Note: the PDK is modified. The flow below ran on IHP SG13G2 with a modified .lib file, in which the cells' delays, pin capacitances and power were randomly rescaled. The results are therefore not those of the original IHP SG13G2. The other PDK files (.lef, .gds, wire RC) are unchanged.

--- config.mk ---
export PLATFORM = ihp-sg13g2
export DESIGN_NAME = dmem_ctrl
export DESIGN_NICKNAME = d
export VERILOG_FILES = /design/src/rtl/dmem_ctrl_pkg.sv /design/src/rtl/dmem_ctrl_ram.sv /design/src/rtl/dmem_ctrl.sv
export SDC_FILE = /design/constraint.sdc
export NUM_CORES = 2
export LEC_CHECK = 0
export BUFFER_PORTS_ARGS = -buffer_cell sg13g2_buf_2
export CAP_MARGIN = 20
export CORE_MARGIN = 20
export CORE_UTILIZATION = 35
export DETAILED_ROUTE_END_ITERATION = 8
export GPL_TIMING_DRIVEN = 0
export LIB_FILES = /design/modified/sg13g2_stdcell_typ_1p20V_25C.lib
export SYNTH_ARGS = -nofsm -noshare
export SYNTH_HDL_FRONTEND = slang
export SYNTH_SLANG_ARGS = --single-unit
--- constraint.sdc ---
create_clock -name clk -period 3.1 [get_ports clk]
set_clock_uncertainty 0.05 [all_clocks]
set_input_delay 0.62 -clock clk [delete_from_list [all_inputs] [get_ports clk]]
set_output_delay 0.62 -clock clk [all_outputs]
set_load 0.01 [all_outputs]
--- src/rtl/dmem_ctrl_pkg.sv ---
// Shared types and constants for the boot-loaded data memory controller.
package dmem_ctrl_pkg;

  localparam int ADDR_W     = 8;
  localparam int DATA_W     = 8;
  localparam int MEM_DEPTH  = 256;
  localparam int BOOT_LEN_W = $clog2(MEM_DEPTH) + 1;

  typedef enum logic [1:0] {
    ST_BOOT    = 2'd0,
    ST_RELEASE = 2'd1,
    ST_RUN     = 2'd2
  } dmem_state_t;

endpackage

--- src/rtl/dmem_ctrl_ram.sv ---
// 256x8 storage: one synchronous write port, one combinational read port.
// Contents are never reset.
module dmem_ram
  import dmem_ctrl_pkg::*;
(
  input  logic              clk,
  input  logic              we,
  input  logic [ADDR_W-1:0] waddr,
  input  logic [DATA_W-1:0] wdata,
  input  logic [ADDR_W-1:0] raddr,
  output logic [DATA_W-1:0] rdata
);

  logic [DATA_W-1:0] mem [MEM_DEPTH];

  // single write port; the owner decides who drives it
  always_ff @(posedge clk) begin
    if (we) mem[waddr] <= wdata;
  end

  assign rdata = mem[raddr];

endmodule

--- src/rtl/dmem_ctrl.sv ---
// Data memory controller: loads a program image over the load port while
// holding the CPU in reset, then releases the CPU and serves its active-low
// read/write strobes from the same RAM.
// Optional feature macro: DMEM_WRITE_PROTECT_EN - drops CPU writes into the
// booted region (addr < boot_len) and raises the sticky wp_err output.
//
// state   | meaning
// BOOT    | accepting boot bytes, CPU held in reset
// RELEASE | one-cycle gap after loading, CPU still in reset
// RUN     | CPU running, strobes serviced (terminal until rst)
module dmem_ctrl
  import dmem_ctrl_pkg::*;
#(
  parameter int BOOT_EN = 1
) (
  input  logic                  clk,
  input  logic                  rst,
  input  logic                  load_valid,
  input  logic [DATA_W-1:0]     load_data,
  input  logic                  load_last,
  output logic                  load_ready,
  output logic                  cpu_rst,
  input  logic                  R,
  input  logic                  W,
  input  logic [ADDR_W-1:0]     addr,
  input  logic [DATA_W-1:0]     data_in,
  output logic [DATA_W-1:0]     mem_in,
  output logic [BOOT_LEN_W-1:0] boot_len,
`ifdef DMEM_WRITE_PROTECT_EN
  output logic                  rw_conflict,
  output logic                  wp_err
`else
  output logic                  rw_conflict
`endif
);

  localparam dmem_state_t RESET_STATE = (BOOT_EN != 0) ? ST_BOOT : ST_RELEASE;

  dmem_state_t       state_q, state_d;
  logic [ADDR_W-1:0] wptr;
  logic              in_run;
  logic              boot_accept;
  logic              cpu_rd;
  logic              cpu_wr_req;
  logic              cpu_conflict;
  logic              cpu_wr_ok;
  logic              ram_we;
  logic [ADDR_W-1:0] ram_waddr;
  logic [DATA_W-1:0] ram_wdata;
  logic [DATA_W-1:0] ram_rdata;

  assign boot_accept  = load_valid & load_ready;
  assign cpu_rd       = in_run & ~R & W;
  assign cpu_wr_req   = in_run & ~W & R;
  assign cpu_conflict = in_run & ~R & ~W;

`ifdef DMEM_WRITE_PROTECT_EN
  logic wr_protected;
  assign wr_protected = ({1'b0, addr} < boot_len);
  assign cpu_wr_ok    = cpu_wr_req & ~wr_protected;
`else
  assign cpu_wr_ok    = cpu_wr_req;
`endif

  // FSM state register
  always_ff @(posedge clk) begin
    if (rst) state_q <= RESET_STATE;
    else     state_q <= state_d;
  end

  // FSM next state and state-decoded outputs
  always_comb begin
    state_d    = state_q;
    load_ready = 1'b0;
    cpu_rst    = 1'b1;
    in_run     = 1'b0;
    case (state_q)
      ST_BOOT: begin
        load_ready = 1'b1;
        // a byte accepted at the top address ends boot so wptr never wraps
        if (boot_accept && (load_last || wptr == {ADDR_W{1'b1}}))
          state_d = ST_RELEASE;
      end
      ST_RELEASE: state_d = ST_RUN;
      ST_RUN: begin
        cpu_rst = 1'b0;
        in_run  = 1'b1;
      end
      default: state_d = RESET_STATE;
    endcase
  end

  // boot write pointer and loaded byte count
  always_ff @(posedge clk) begin
    if (rst) begin
      wptr     <= '0;
      boot_len <= '0;
    end else if (boot_accept) begin
      wptr     <= wptr + 1'b1;
      boot_len <= boot_len + 1'b1;
    end
  end

  // sticky CPU error flags
  always_ff @(posedge clk) begin
    if (rst) rw_conflict <= 1'b0;
    else if (cpu_conflict) rw_conflict <= 1'b1;
  end

`ifdef DMEM_WRITE_PROTECT_EN
  // sticky flag for writes dropped by the booted-region protection
  always_ff @(posedge clk) begin
    if (rst) wp_err <= 1'b0;
    else if (cpu_wr_req && wr_protected) wp_err <= 1'b1;
  end
`endif

  // write-port mux: boot path and CPU path are mutually exclusive by state;
  // rst blocks any write in its cycle
  always_comb begin
    ram_we    = 1'b0;
    ram_waddr = addr;
    ram_wdata = data_in;
    if (!rst) begin
      if (boot_accept) begin
        ram_we    = 1'b1;
        ram_waddr = wptr;
        ram_wdata = load_data;
      end else if (cpu_wr_ok) begin
        ram_we    = 1'b1;
      end
    end
  end

  dmem_ram u_ram (
    .clk   (clk),
    .we    (ram_we),
    .waddr (ram_waddr),
    .wdata (ram_wdata),
    .raddr (addr),
    .rdata (ram_rdata)
  );

  assign mem_in = cpu_rd ? ram_rdata : '0;

endmodule

--- ihp-sg13g2_excerpts/config.mk ---
# Excerpt of ihp-sg13g2/config.mk
# A value set with ?= is a default, which the design's own settings replace.
export DONT_USE_CELLS += \
sg13g2_lgcp_1 \
sg13g2_sighold \
sg13g2_slgcp_1 \
sg13g2_dfrbp_2
export MIN_ROUTING_LAYER    ?= Metal2
export MAX_ROUTING_LAYER    ?= Metal5
--- ihp-sg13g2_excerpts/tech.lef ---
# Excerpt of ihp-sg13g2/lef/sg13g2_tech.lef
LAYER Metal1
  TYPE ROUTING ;
  DIRECTION HORIZONTAL ;
  PITCH 0.42 ;
  WIDTH 0.16 ;
END Metal1
LAYER Metal2
  TYPE ROUTING ;
  DIRECTION VERTICAL ;
  PITCH 0.48 ;
  WIDTH 0.20 ;
END Metal2
LAYER Metal3
  TYPE ROUTING ;
  DIRECTION HORIZONTAL ;
  PITCH 0.42 ;
  WIDTH 0.20 ;
END Metal3
LAYER Metal4
  TYPE ROUTING ;
  DIRECTION VERTICAL ;
  PITCH 0.48 ;
  WIDTH 0.20 ;
END Metal4
LAYER Metal5
  TYPE ROUTING ;
  DIRECTION HORIZONTAL ;
  PITCH 0.42 ;
  WIDTH 0.20 ;
END Metal5
# Excerpt of ihp-sg13g2/lef/sg13g2_stdcell.lef
SITE CoreSite
  CLASS CORE ;
  SIZE 0.48 BY 3.78 ;
END CoreSite
--- ihp-sg13g2_excerpts/setRC.tcl ---
# Excerpt of ihp-sg13g2/setRC.tcl
# kohm/um and pF/um, for estimates until the routed wires are extracted.
set_layer_rc -layer Metal2 -resistance 2.53519E-03 -capacitance 1.69121E-04
set_layer_rc -layer Metal3 -resistance 1.54329E-03 -capacitance 1.82832E-04
set_layer_rc -layer Metal4 -resistance 6.31424E-04 -capacitance 1.66454E-04
set_layer_rc -layer Metal5 -resistance 6.84051E-04 -capacitance 8.57431E-05
set_wire_rc -signal -resistance 2.07259E-03 -capacitance 1.73072E-04
set_wire_rc -clock -resistance 2.48603E-03 -capacitance 1.44812E-04
--- ihp-sg13g2_excerpts/modified/cells.lib ---
/* modified .lib (not the original values) */
/* An excerpt, not the whole library; the values are the modified ones that the flow read. Cells:
   for some kinds of gate, the type with the most instances after synthesis. It also covers part of
   the worst setup path after synthesis. Delay tables are given for some arcs of that path, cut to
   the rows and columns near its slews and loads. Of an arc's conditions, only those that set its
   delay on the path are kept. Further tables are examples, with their first few index points only.
   Everything else is left out. */
/* /design/modified/sg13g2_stdcell_typ_1p20V_25C.lib (modified) */
library (sg13g2_stdcell_typ_1p20V_25C) {
  delay_model : table_lookup;
  capacitive_load_unit (1,pf);
  leakage_power_unit : "1pW";
  time_unit : "1ns";
  voltage_unit : "1V";
  nom_voltage : 1.2;
  power_lut_template (POWER_7x7ds1) {
    variable_1 : input_transition_time;
    variable_2 : total_output_net_capacitance;
  }
  lu_table_template (TIMING_DELAY_7x7ds1) {
    variable_1 : input_net_transition;
    variable_2 : total_output_net_capacitance;
  }
  power_lut_template (passive_POWER_7x1ds1) {
    variable_1 : input_transition_time;
  }
  cell (sg13g2_a21oi_1) {
    area : 9.072;
    cell_leakage_power : 125.925;
    pin (Y) {
      direction : "output";
      function : "!((A1*A2)+B1)";
    }
    pin (A1) {
      direction : "input";
      capacitance : 0.00403865;
    }
    pin (A2) {
      direction : "input";
      capacitance : 0.00408632;
    }
    pin (B1) {
      direction : "input";
      capacitance : 0.00385691;
    }
  }
  cell (sg13g2_a22oi_1) {
    area : 10.8486;
    pin (Y) {
      direction : "output";
      function : "!((A1*A2)+(B1*B2))";
      timing () {
        related_pin : "A1";
        timing_sense : negative_unate;
        timing_type : combinational;
        when : "(A2 * B1)";
        cell_rise (TIMING_DELAY_7x7ds1) {
          index_1 ("0.0186, 0.0966");
          index_2 ("0.001, 0.0234");
          values ( \
            "0.0308229, 0.105763", \
            "0.046756, 0.124748" \
          );
        }
      }
    }
    pin (A1) {
      direction : "input";
      capacitance : 0.00415884;
    }
    pin (A2) {
      direction : "input";
      capacitance : 0.00414822;
    }
    pin (B1) {
      direction : "input";
      capacitance : 0.00407075;
    }
    pin (B2) {
      direction : "input";
      capacitance : 0.00404062;
    }
  }
  cell (sg13g2_and2_1) {
    area : 9.072;
    cell_leakage_power : 105.96;
    pin (X) {
      direction : "output";
      function : "(A*B)";
      timing () {
        related_pin : "A";
        timing_sense : positive_unate;
        timing_type : combinational;
        cell_rise (TIMING_DELAY_7x7ds1) {
          index_1 ("0.0186, 0.0966");
          index_2 ("0.001, 0.0234, 0.039");
          values ( \
            "0.0662975, 0.135082, 0.178785", \
            "0.0984872, 0.168245, 0.211872" \
          );
        }
      }
    }
    pin (A) {
      direction : "input";
      capacitance : 0.00277139;
    }
    pin (B) {
      direction : "input";
      capacitance : 0.00276437;
    }
  }
  cell (sg13g2_buf_1) {
    area : 7.2576;
    cell_leakage_power : 137.896;
    pin (X) {
      direction : "output";
      function : "A";
      internal_power () {
        related_pin : "A";
        rise_power (POWER_7x7ds1) {
          index_1 ("0.0186, 0.0966, 0.174");
          index_2 ("0.001, 0.0234");
          values ( \
            "0.00548584, 0.00587944", \
            "0.00522533, 0.00554795", \
            "0.0052618, 0.00549847" \
          );
        }
      }
    }
    pin (A) {
      direction : "input";
      capacitance : 0.0026029;
    }
  }
  cell (sg13g2_buf_4) {
    area : 14.5152;
    pin (X) {
      direction : "output";
      function : "A";
      timing () {
        related_pin : "A";
        timing_sense : positive_unate;
        timing_type : combinational;
        cell_rise (TIMING_DELAY_7x7ds1) {
          index_1 ("0.0186, 0.0966, 0.174");
          index_2 ("0.001, 0.0936");
          values ( \
            "0.0659023, 0.136219", \
            "0.104683, 0.176099", \
            "0.132124, 0.205841" \
          );
        }
      }
    }
    pin (A) {
      direction : "input";
      capacitance : 0.00425747;
    }
  }
  cell (sg13g2_dfrbpq_1) {
    area : 48.9888;
    cell_leakage_power : 490.095;
    pin (Q) {
      direction : "output";
      function : "IQ";
      timing () {
        related_pin : "CLK";
        timing_sense : non_unate;
        timing_type : rising_edge;
        cell_rise (TIMING_DELAY_7x7ds1) {
          index_1 ("0.0186, 0.0966, 0.174");
          index_2 ("0.001, 0.0234");
          values ( \
            "0.0969134, 0.137365", \
            "0.120207, 0.161015", \
            "0.136122, 0.176855" \
          );
        }
      }
    }
    pin (CLK) {
      direction : "input";
      capacitance : 0.00282507;
      internal_power () {
        rise_power (passive_POWER_7x1ds1) {
          index_1 ("0.0186, 0.0966, 0.174");
          values ( \
            "0.0112677, 0.0108737, 0.0109006" \
          );
        }
      }
    }
    pin (D) {
      direction : "input";
      capacitance : 0.00144801;
    }
    pin (RESET_B) {
      direction : "input";
      capacitance : 0.00518839;
    }
    ff (IQ,IQN) {
      clear : "RESET_B'";
      clocked_on : "CLK";
      next_state : "D";
    }
  }
  cell (sg13g2_inv_1) {
    area : 5.4432;
    cell_leakage_power : 39.692;
    pin (Y) {
      direction : "output";
      function : "!(A)";
      timing () {
        related_pin : "A";
        timing_sense : negative_unate;
        timing_type : combinational;
        cell_rise (TIMING_DELAY_7x7ds1) {
          index_1 ("0.0186, 0.0966, 0.174");
          index_2 ("0.001, 0.0234, 0.039");
          values ( \
            "0.0164518, 0.0679175, 0.10251", \
            "0.0318667, 0.101903, 0.137874", \
            "0.0395674, 0.128824, 0.16899" \
          );
        }
      }
    }
    pin (A) {
      direction : "input";
      capacitance : 0.00321154;
    }
  }
  cell (sg13g2_mux2_1) {
    area : 18.144;
    cell_leakage_power : 256.193;
    pin (X) {
      direction : "output";
      function : "(!S*A0)+(S*A1)";
      timing () {
        related_pin : "A1";
        timing_sense : positive_unate;
        timing_type : combinational;
        cell_fall (TIMING_DELAY_7x7ds1) {
          index_1 ("0.0186, 0.0966");
          index_2 ("0.001, 0.0234");
          values ( \
            "0.0698353, 0.123673", \
            "0.092646, 0.147195" \
          );
        }
      }
      internal_power () {
        related_pin : "S";
        rise_power (POWER_7x7ds1) {
          index_1 ("0.0186, 0.0966");
          index_2 ("0.001, 0.0234, 0.039");
          values ( \
            "0.00735218, 0.00766047, 0.00768274", \
            "0.0072782, 0.00757085, 0.00761816" \
          );
        }
      }
    }
    pin (A0) {
      direction : "input";
      capacitance : 0.00264152;
    }
    pin (A1) {
      direction : "input";
      capacitance : 0.00274038;
    }
    pin (S) {
      direction : "input";
      capacitance : 0.00479779;
    }
  }
  cell (sg13g2_mux4_1) {
    area : 38.1024;
    pin (X) {
      direction : "output";
      function : "(A0*(!S0*!S1))+(A1*(S0*!S1))+(A2*(!S0*S1))+(A3*(S0*S1))";
      timing () {
        related_pin : "S0";
        timing_sense : negative_unate;
        timing_type : combinational;
        when : "(A2 * !A3 * S1)";
        cell_fall (TIMING_DELAY_7x7ds1) {
          index_1 ("0.0186, 0.0966");
          index_2 ("0.001, 0.0234, 0.039");
          values ( \
            "0.140281, 0.198561, 0.227524", \
            "0.168788, 0.226966, 0.256007" \
          );
        }
      }
    }
    pin (A0) {
      direction : "input";
      capacitance : 0.00264328;
    }
    pin (A1) {
      direction : "input";
      capacitance : 0.00262175;
    }
    pin (A2) {
      direction : "input";
      capacitance : 0.002642;
    }
    pin (A3) {
      direction : "input";
      capacitance : 0.00270067;
    }
    pin (S0) {
      direction : "input";
      capacitance : 0.00783634;
    }
    pin (S1) {
      direction : "input";
      capacitance : 0.00476715;
    }
  }
  cell (sg13g2_nand2_1) {
    area : 7.2576;
    cell_leakage_power : 78.8082;
    pin (Y) {
      direction : "output";
      function : "!(A*B)";
    }
    pin (A) {
      direction : "input";
      capacitance : 0.00320338;
    }
    pin (B) {
      direction : "input";
      capacitance : 0.00330571;
    }
  }
  cell (sg13g2_nand3_1) {
    area : 9.072;
    pin (Y) {
      direction : "output";
      function : "!(A*B*C)";
      timing () {
        related_pin : "C";
        timing_sense : negative_unate;
        timing_type : combinational;
        cell_fall (TIMING_DELAY_7x7ds1) {
          index_1 ("0.0186, 0.0966");
          index_2 ("0.001, 0.0234, 0.039");
          values ( \
            "0.0571511, 0.192513, 0.285443", \
            "0.0828929, 0.223763, 0.317191" \
          );
        }
      }
    }
    pin (A) {
      direction : "input";
      capacitance : 0.00319654;
    }
    pin (B) {
      direction : "input";
      capacitance : 0.00334053;
    }
    pin (C) {
      direction : "input";
      capacitance : 0.00330688;
    }
  }
  cell (sg13g2_nor2_2) {
    area : 10.8864;
    cell_leakage_power : 126.054;
    pin (Y) {
      direction : "output";
      function : "!(A+B)";
      timing () {
        related_pin : "A";
        timing_sense : negative_unate;
        timing_type : combinational;
        cell_rise (TIMING_DELAY_7x7ds1) {
          index_1 ("0.0186, 0.0966, 0.174");
          index_2 ("0.001, 0.0234, 0.039");
          values ( \
            "0.0342733, 0.0923966, 0.131857", \
            "0.0545734, 0.119101, 0.159254", \
            "0.0648936, 0.139835, 0.18233" \
          );
        }
      }
    }
    pin (A) {
      direction : "input";
      capacitance : 0.00615152;
    }
    pin (B) {
      direction : "input";
      capacitance : 0.00594058;
    }
  }
  cell (sg13g2_o21ai_1) {
    area : 9.072;
    cell_leakage_power : 89.9144;
    pin (Y) {
      direction : "output";
      function : "!((A1+A2)*B1)";
      timing () {
        related_pin : "A1";
        timing_sense : negative_unate;
        timing_type : combinational;
        cell_rise (TIMING_DELAY_7x7ds1) {
          index_1 ("0.0186, 0.0966, 0.174");
          index_2 ("0.001, 0.0234, 0.039");
          values ( \
            "0.0701836, 0.234808, 0.347533", \
            "0.100116, 0.268834, 0.381856", \
            "0.119578, 0.297953, 0.411389" \
          );
        }
      }
    }
    pin (A1) {
      direction : "input";
      capacitance : 0.00414701;
    }
    pin (A2) {
      direction : "input";
      capacitance : 0.00410894;
    }
    pin (B1) {
      direction : "input";
      capacitance : 0.00394784;
    }
  }
  cell (sg13g2_or2_1) {
    area : 9.072;
    cell_leakage_power : 72.3838;
    pin (X) {
      direction : "output";
      function : "(A+B)";
      timing () {
        related_pin : "A";
        timing_sense : positive_unate;
        timing_type : combinational;
        cell_rise (TIMING_DELAY_7x7ds1) {
          index_1 ("0.0186, 0.0966, 0.174");
          index_2 ("0.001, 0.0234, 0.039");
          values ( \
            "0.0434024, 0.0942026, 0.127646", \
            "0.0720184, 0.123222, 0.156706", \
            "0.0904727, 0.142345, 0.175798" \
          );
        }
      }
    }
    pin (A) {
      direction : "input";
      capacitance : 0.00303656;
    }
    pin (B) {
      direction : "input";
      capacitance : 0.00282546;
    }
  }
  cell (sg13g2_tiehi) {
    area : 7.2576;
    cell_leakage_power : 62.7114;
    pin (L_HI) {
      direction : "output";
      function : "1";
    }
  }
  cell (sg13g2_xor2_1) {
    area : 14.5152;
    cell_leakage_power : 229.173;
    pin (X) {
      direction : "output";
      function : "(A^B)";
      timing () {
        related_pin : "A";
        timing_sense : non_unate;
        timing_type : combinational;
        cell_rise (TIMING_DELAY_7x7ds1) {
          index_1 ("0.0186, 0.0966");
          index_2 ("0.001, 0.0234");
          values ( \
            "0.0505045, 0.163974", \
            "0.0751121, 0.19244" \
          );
        }
      }
    }
    pin (A) {
      direction : "input";
      capacitance : 0.00540055;
    }
    pin (B) {
      direction : "input";
      capacitance : 0.00482747;
    }
  }
}
# results with the modified .lib
Yosys cells after proc, flatten, opt, wreduce, memory -nomap -nowiden. Memory sizes are Yosys's and may differ from the RTL's. Index checks and enable logic that the tools add are counted.

RAM bits: 2048. Input bits: 30. Bits in registers: 20. Memories: 1. Logic and storage cells: 39.

Bitwise operators: 9. Reductions and logical operators: 4. Equality and inequality tests: 4. Add/subtract/negate cells: 2. Mux-type cells: 15.

Memories: u_ram.mem (words 256, width 8, read ports 1, clocked after memory_dff 0, wr ports 1, RTL line dmem_ctrl_ram.sv:14) `logic [DATA_W-1:0] mem [MEM_DEPTH];`.

Operator list (count): two-way mux 8 bit (5); adder 9 x 1 -> 9 bit, second input constant (1); adder 8 x 1 -> 8 bit, second input constant (1); equality test 8 bit, second input constant (1); two-way mux 1 bit (8); AND 1 bit (6); one-hot mux 2 bit (3 select lines) (1); inverter 1 bit (3); equality test 2 x 1 -> 1 bit, second input constant (1); equality test 2 bit, second input constant (1); zero test 2 bit (1); two-way mux 2 bit (1); != test 2 bit, second input constant (1); AND reduction 2 bit (1); logical AND 1 bit (1); logical OR 1 bit (1).

Logic depth before layout (Yosys ltp).
Word-level depth: 9. Gate-level depth with buffers: 14.

Hierarchy. From an unflattened synthesis, not the netlist that was laid out.

Cells, all modules: 6430. Area total of the unflattened synthesis: 182180.4 um^2.

By module, submodules not included: dmem_ram (area each 179983.2 um^2, seq. area each 100329.1 um^2, times used 1, cells an instance 6303); dmem_ctrl (area each 2197.2 um^2, seq. area each 979.8 um^2, times used 1, cells an instance 127).

Worst setup path after synthesis. OpenSTA, ideal clock, no wires.

Path kind: input -> output. From: input addr[2]. To: output mem_in[6]. Path buffers: 5. Cell stages on the path: 10. Path slack: 0.707 ns. Arrival time: 1.723 ns. Cells stage by stage: buf_2 -> buf_8 -> buf_4 -> buf_8 -> buf_4 -> mux4_1 -> mux4_1 -> mux2_1 -> a22oi_1 -> nand3_1.

Longest elaborated chain between the ends: 2.

Ends and longest elaborated chain: from (decl) (RTL line dmem_ctrl.sv:25) `input logic [ADDR_W-1:0] addr,`; memory (256 x 8 bit); two-way mux 8 bit (RTL line dmem_ctrl.sv:144) `assign mem_in = cpu_rd ? ram_rdata : '0;`; to (decl) (RTL line dmem_ctrl.sv:27) `output logic [DATA_W-1:0] mem_in,`.

Every way passes these cells.

Final worst setup path.
From: input addr[4]. To: output mem_in[4].

Same word-level chain as after synthesis.

Use of the excerpt's cells after synthesis.
Instances and area: mux2_1 (count 2194, area of all instances 39807.9 um^2); dfrbpq_1 (count 2068, area of all instances 101308.8 um^2); mux4_1 (count 538, area of all instances 20499.1 um^2); buf_1 (count 269, area of all instances 1952.3 um^2); buf_4 (count 188, area of all instances 2728.9 um^2); nor2_2 (count 170, area of all instances 1850.7 um^2); nand2_1 (count 105, area of all instances 762.0 um^2); o21ai_1 (count 60, area of all instances 544.3 um^2); a21oi_1 (count 44, area of all instances 399.2 um^2); nand3_1 (count 43, area of all instances 390.1 um^2); a22oi_1 (count 34, area of all instances 368.9 um^2); and2_1 (count 23, area of all instances 208.7 um^2); xor2_1 (count 12, area of all instances 174.2 um^2); or2_1 (count 11, area of all instances 99.8 um^2); inv_1 (count 7, area of all instances 38.1 um^2); tiehi (count 1, area of all instances 7.3 um^2); other types (22) (count 718, area of all instances 10499.9 um^2); all cells (count 6485, area of all instances 181640.1 um^2).

Worst setup path after synthesis, arc by arc. OpenSTA, ideal clock, no wires.

Path kind: input -> output. Input arrival: 0.6200 ns.

Arcs: buf_2 (timing arc A to X, transitions rise to rise, input slew 0.0000 ns, fanout 5, load capacitance 0.0234 pF, cell delay 0.0756 ns, output arrival 0.6956 ns); buf_8 (timing arc A to X, transitions rise to rise, input slew 0.0539 ns, fanout 8, load capacitance 0.0566 pF, cell delay 0.0882 ns, output arrival 0.7838 ns); buf_4 (timing arc A to X, transitions rise to rise, input slew 0.0396 ns, fanout 9, load capacitance 0.0812 pF, cell delay 0.1375 ns, output arrival 0.9213 ns); buf_8 (timing arc A to X, transitions rise to rise, input slew 0.0887 ns, fanout 10, load capacitance 0.0885 pF, cell delay 0.1159 ns, output arrival 1.0372 ns); buf_4 (timing arc A to X, transitions rise to rise, input slew 0.0547 ns, fanout 10, load capacitance 0.0798 pF, cell delay 0.1441 ns, output arrival 1.1813 ns); mux4_1 (timing arc S0 to X, transitions rise to fall, input slew 0.0877 ns, fanout 1, load capacitance 0.0027 pF, cell delay 0.1699 ns, output arrival 1.3512 ns); mux4_1 (timing arc A3 to X, transitions fall to fall, input slew 0.0271 ns, fanout 1, load capacitance 0.0027 pF, cell delay 0.1304 ns, output arrival 1.4816 ns); mux2_1 (timing arc A1 to X, transitions fall to fall, input slew 0.0278 ns, fanout 1, load capacitance 0.0042 pF, cell delay 0.0802 ns, output arrival 1.5618 ns); a22oi_1 (timing arc A1 to Y, transitions fall to rise, input slew 0.0279 ns, fanout 1, load capacitance 0.0034 pF, cell delay 0.0409 ns, output arrival 1.6027 ns); nand3_1 (timing arc C to Y, transitions rise to fall, input slew 0.0417 ns, fanout 1, load capacitance 0.0100 pF, cell delay 0.1198 ns, output arrival 1.7225 ns).

Arrival time: 1.7225 ns. Data required time: 2.4300 ns. Path slack: 0.7075 ns.

# results with the modified .lib
==> impl_metrics.tcl <==
set metrics [dict create \
    outcome "complete, but fails checks" \
    violations "fanout limit, setup timing" \
    cts_buffer_depth 4 \
    cp_num_buf_inv 8 \
    synth.largest_area_cell "dfrbpq_1" \
    hold_start "rw_conflict" \
    p_leak_nw 21530 \
    grtUsageTotal 0.1346 \
    cp-end-kind "output port" \
    hold_viol 0 \
    ys_seq_elements 2068 \
    boundaryPins 50 \
    rr_startpoint "state_q[1]" \
    utilization 0.4397 \
    synth_cells 6485 \
    clockRootBuffer "buf_16" \
    hold_path_class "register to register" \
    clkSinkCount 2068 \
    worst_slack_ns -0.4722 \
    cts_inserted_buffers 340 \
    timing.fmax_mhz 279.9 \
    synth_area_leaders "dfrbpq_1 56%, mux2_1 22%, mux4_1 11%" \
    die_w_um 760.4 \
    die_area_mm2 0.5782 \
    syn_area_per_cell_um2 28.01 \
    slew_violations 0 \
    nWellTaps 0 \
    setup_tns_ns -2.448 \
    r2r_cells 16 \
    synth_top_cell_area_share 0.5577 \
    cts_hold_buf 0 \
    cp_slowest_stage_delay_ns 0.44 \
    synth_top_flop_cell "dfrbpq_1" \
    numPortBuffers 39 \
    ys_seq_area_frac 0.5577 \
    drcViolationCount 0 \
    fp-row-count 189 \
    core_area_mm2 0.5144 \
    instances_no_fill 9574 \
    antenna_found_initial 20 \
    grt_max_degree 17 \
    drtPass1Iterations 5 \
    max_cap_viol_count 0 \
    area_growth_pct 24.52 \
    ir_drop_mv 6.367 \
    worstPathMaxFanout 8 \
    post-dp-hpwl_um 482800 \
    yosys_warnings 1 \
    cp.arrival_ns 2.90 \
    drive_above_1_share 0.1507 \
    path_clk_slew_ns 0.02 \
    cp_top_family "buffers and inverters" \
    cp-start-kind "input port" \
    htreeDepth 6 \
    tightest_slew_ns 0.9006 \
    clk_latency_ns 0.46 \
    drt_iter0_drc 6120 \
    wirelength_um 625000 \
    regToRegEndpoint "u_ram.mem[144][6]" \
    initial_core_util 0.3531 \
    holdPathEnd "rw_conflict" \
    drt-vias-per-instance 7.025 \
    grt_pass1_vias 66590 \
    post-place-cells 9052 \
    drv_fanout 3 \
    required_ns 2.43 \
    path_cells "buf_4 > inv_2 > buf_1 > buf_4 > buf_8 > buf_2 > buf_2 > nand2_2 > nand3_1 > nand3_1 > nand3_1 > buf_2" \
    wl_per_cell_um 65.28 \
    crit_cells 12 \
    postRouteAntennaNets 0 \
    cts_tree "done" \
    globalplace.congestion 0.5497 \
    slew_headroom 0.6408 \
    finalSetupViolCount 8 \
    crit_type "input port to output port" \
    pwr_density_cell_mw_per_mm2 301.5 \
    whs_path_depth 2 \
    grt_overflow_total 0 \
    cp_slowest_cell "nand3_1" \
    post-place-ws_ns -3.207 \
    fin_crit_ns 3.572 \
    dieHeight_um 760.4 \
    grt_first_pass_wirelength_um 794300 \
    rsz0062_at_grt "yes" \
    syn-cell-area_mm2 0.1816 \
    period_share 1.152 \
    ys_types 38 \
    fin_nets 9592 \
    rrSetupSlack_ns 0.22 \
    vias 67260 \
]
power breakdown:
group / switching, mW / total [mW] / internal, mW
Combinational: 2.97 / 4.90 / 1.93
Sequential: 0.276 / 38.3 / 38.0
Clock: 9.27 / 25.0 / 15.8
synth_stat cells (all sizes together), types with 28 or more instances:
| library cell | instances |
|---|---|
| o21ai | 60 |
| a221oi | 36 |
| dfrbpq | 2068 |
| a22oi | 34 |
| buf | 801 |
| nand2 | 124 |
| mux2 | 2194 |
| nor2b | 28 |
| mux4 | 538 |
| a21oi | 48 |
| nand3 | 43 |
| nor2 | 323 |
| nand2b | 51 |
final cells by class:
type | count | area [um^2]
Inverter | 11 | 79.83
Sequential cell | 2068 | 101300
Antenna cell | 4 | 21.77
Fill cell | 28190 | 288200
Clock buffer | 349 | 15830
Buffer | 801 | 14700
Timing Repair Buffer | 668 | 10400
Multi-Input combinational cell | 3604 | 68830
Tie cell | 2068 | 15010
Clock inverter | 1 | 10.89
cells by family (layout without fill, tap and decap cells):
family          after synthesis  count (layout)  synth area share
simple gates                673             673           0.03372
xor+xnor                     17              17          0.001359
buf+inv                     812            1830           0.06442
flops                      2068            2068            0.5577
compound gates              182             182           0.01070
other cells                   1            2072        0.00003996
mux                        2732            2732            0.3320
worst register-to-register path: stages (launching register included):
cell      delay, ns
dfrbpq_1       0.13
buf_16         0.07
nor2_2         0.07
nand3b_1       0.15
buf_8          0.11
buf_1          0.23
buf_16         0.14
buf_1          0.19
nand2_1        0.11
a21oi_2        0.08
nand2_2        0.04
buf_4          0.19
buf_8          0.16
buf_1          0.67
nor2_2         0.17
buf_8          0.13
mux2_1         0.11
per-layer routing:
metal	routed length, um	track usage	vias up
Metal5	13710	0.008804	-
Metal4	55730	0.02925	480
Metal3	286400	0.2267	3547
Metal2	269100	0.2797	33170
Metal1	-	-	30060
state kept, by name (all words and copies together) (netlist names):
name,cells
wptr,8
state_q,2
u_ram.mem,2048
boot_len,9
rw_conflict,1
layout by cell type (no fill, tap or decap), types with 26 or more instances in the layout:
cell type,n
a21oi_1,32
a221oi_1,36
a22oi_1,34
buf_1,623
buf_16,539
buf_2,151
buf_4,146
buf_8,359
dfrbpq_1,2068
mux2_1,2182
mux4_1,538
nand2_1,98
nand2_2,26
nand2b_1,51
nand3_1,43
nor2_1,151
nor2_2,172
o21ai_1,60
tiehi,2068
per-stage QoR:
stage	area, um^2	power (mW)	hold WS (ns)
3_5_place_dp	201000	42.70	0.1335
6_report	226200	68.20	0.1393
5_1_grt	226200	69.01	0.02989
4_1_cts	225000	67.64	0.03083
3_3_place_gp	197000	42.16	0.1278
2_1_floorplan	196600	40.60	0.1264
worst max path at each step:
| stage | startpoint | endpoint |
|---|---|---|
| after floorplan | addr[2] | mem_in[6] |
| after global placement | addr[1] | mem_in[5] |
| after detailed placement | addr[1] | mem_in[7] |
| after CTS | addr[0] | mem_in[6] |
| after global routing | addr[0] | mem_in[1] |
| final | addr[4] | mem_in[4] |
repair_timing:
item / CTS / global route
resized for setup: 788 / 64
pin swaps: 52 / 33
setup buffers: 130 / 41
setup endpoints to repair: 8 / 8
No activity file was read; power rests on OpenSTA's default activity.
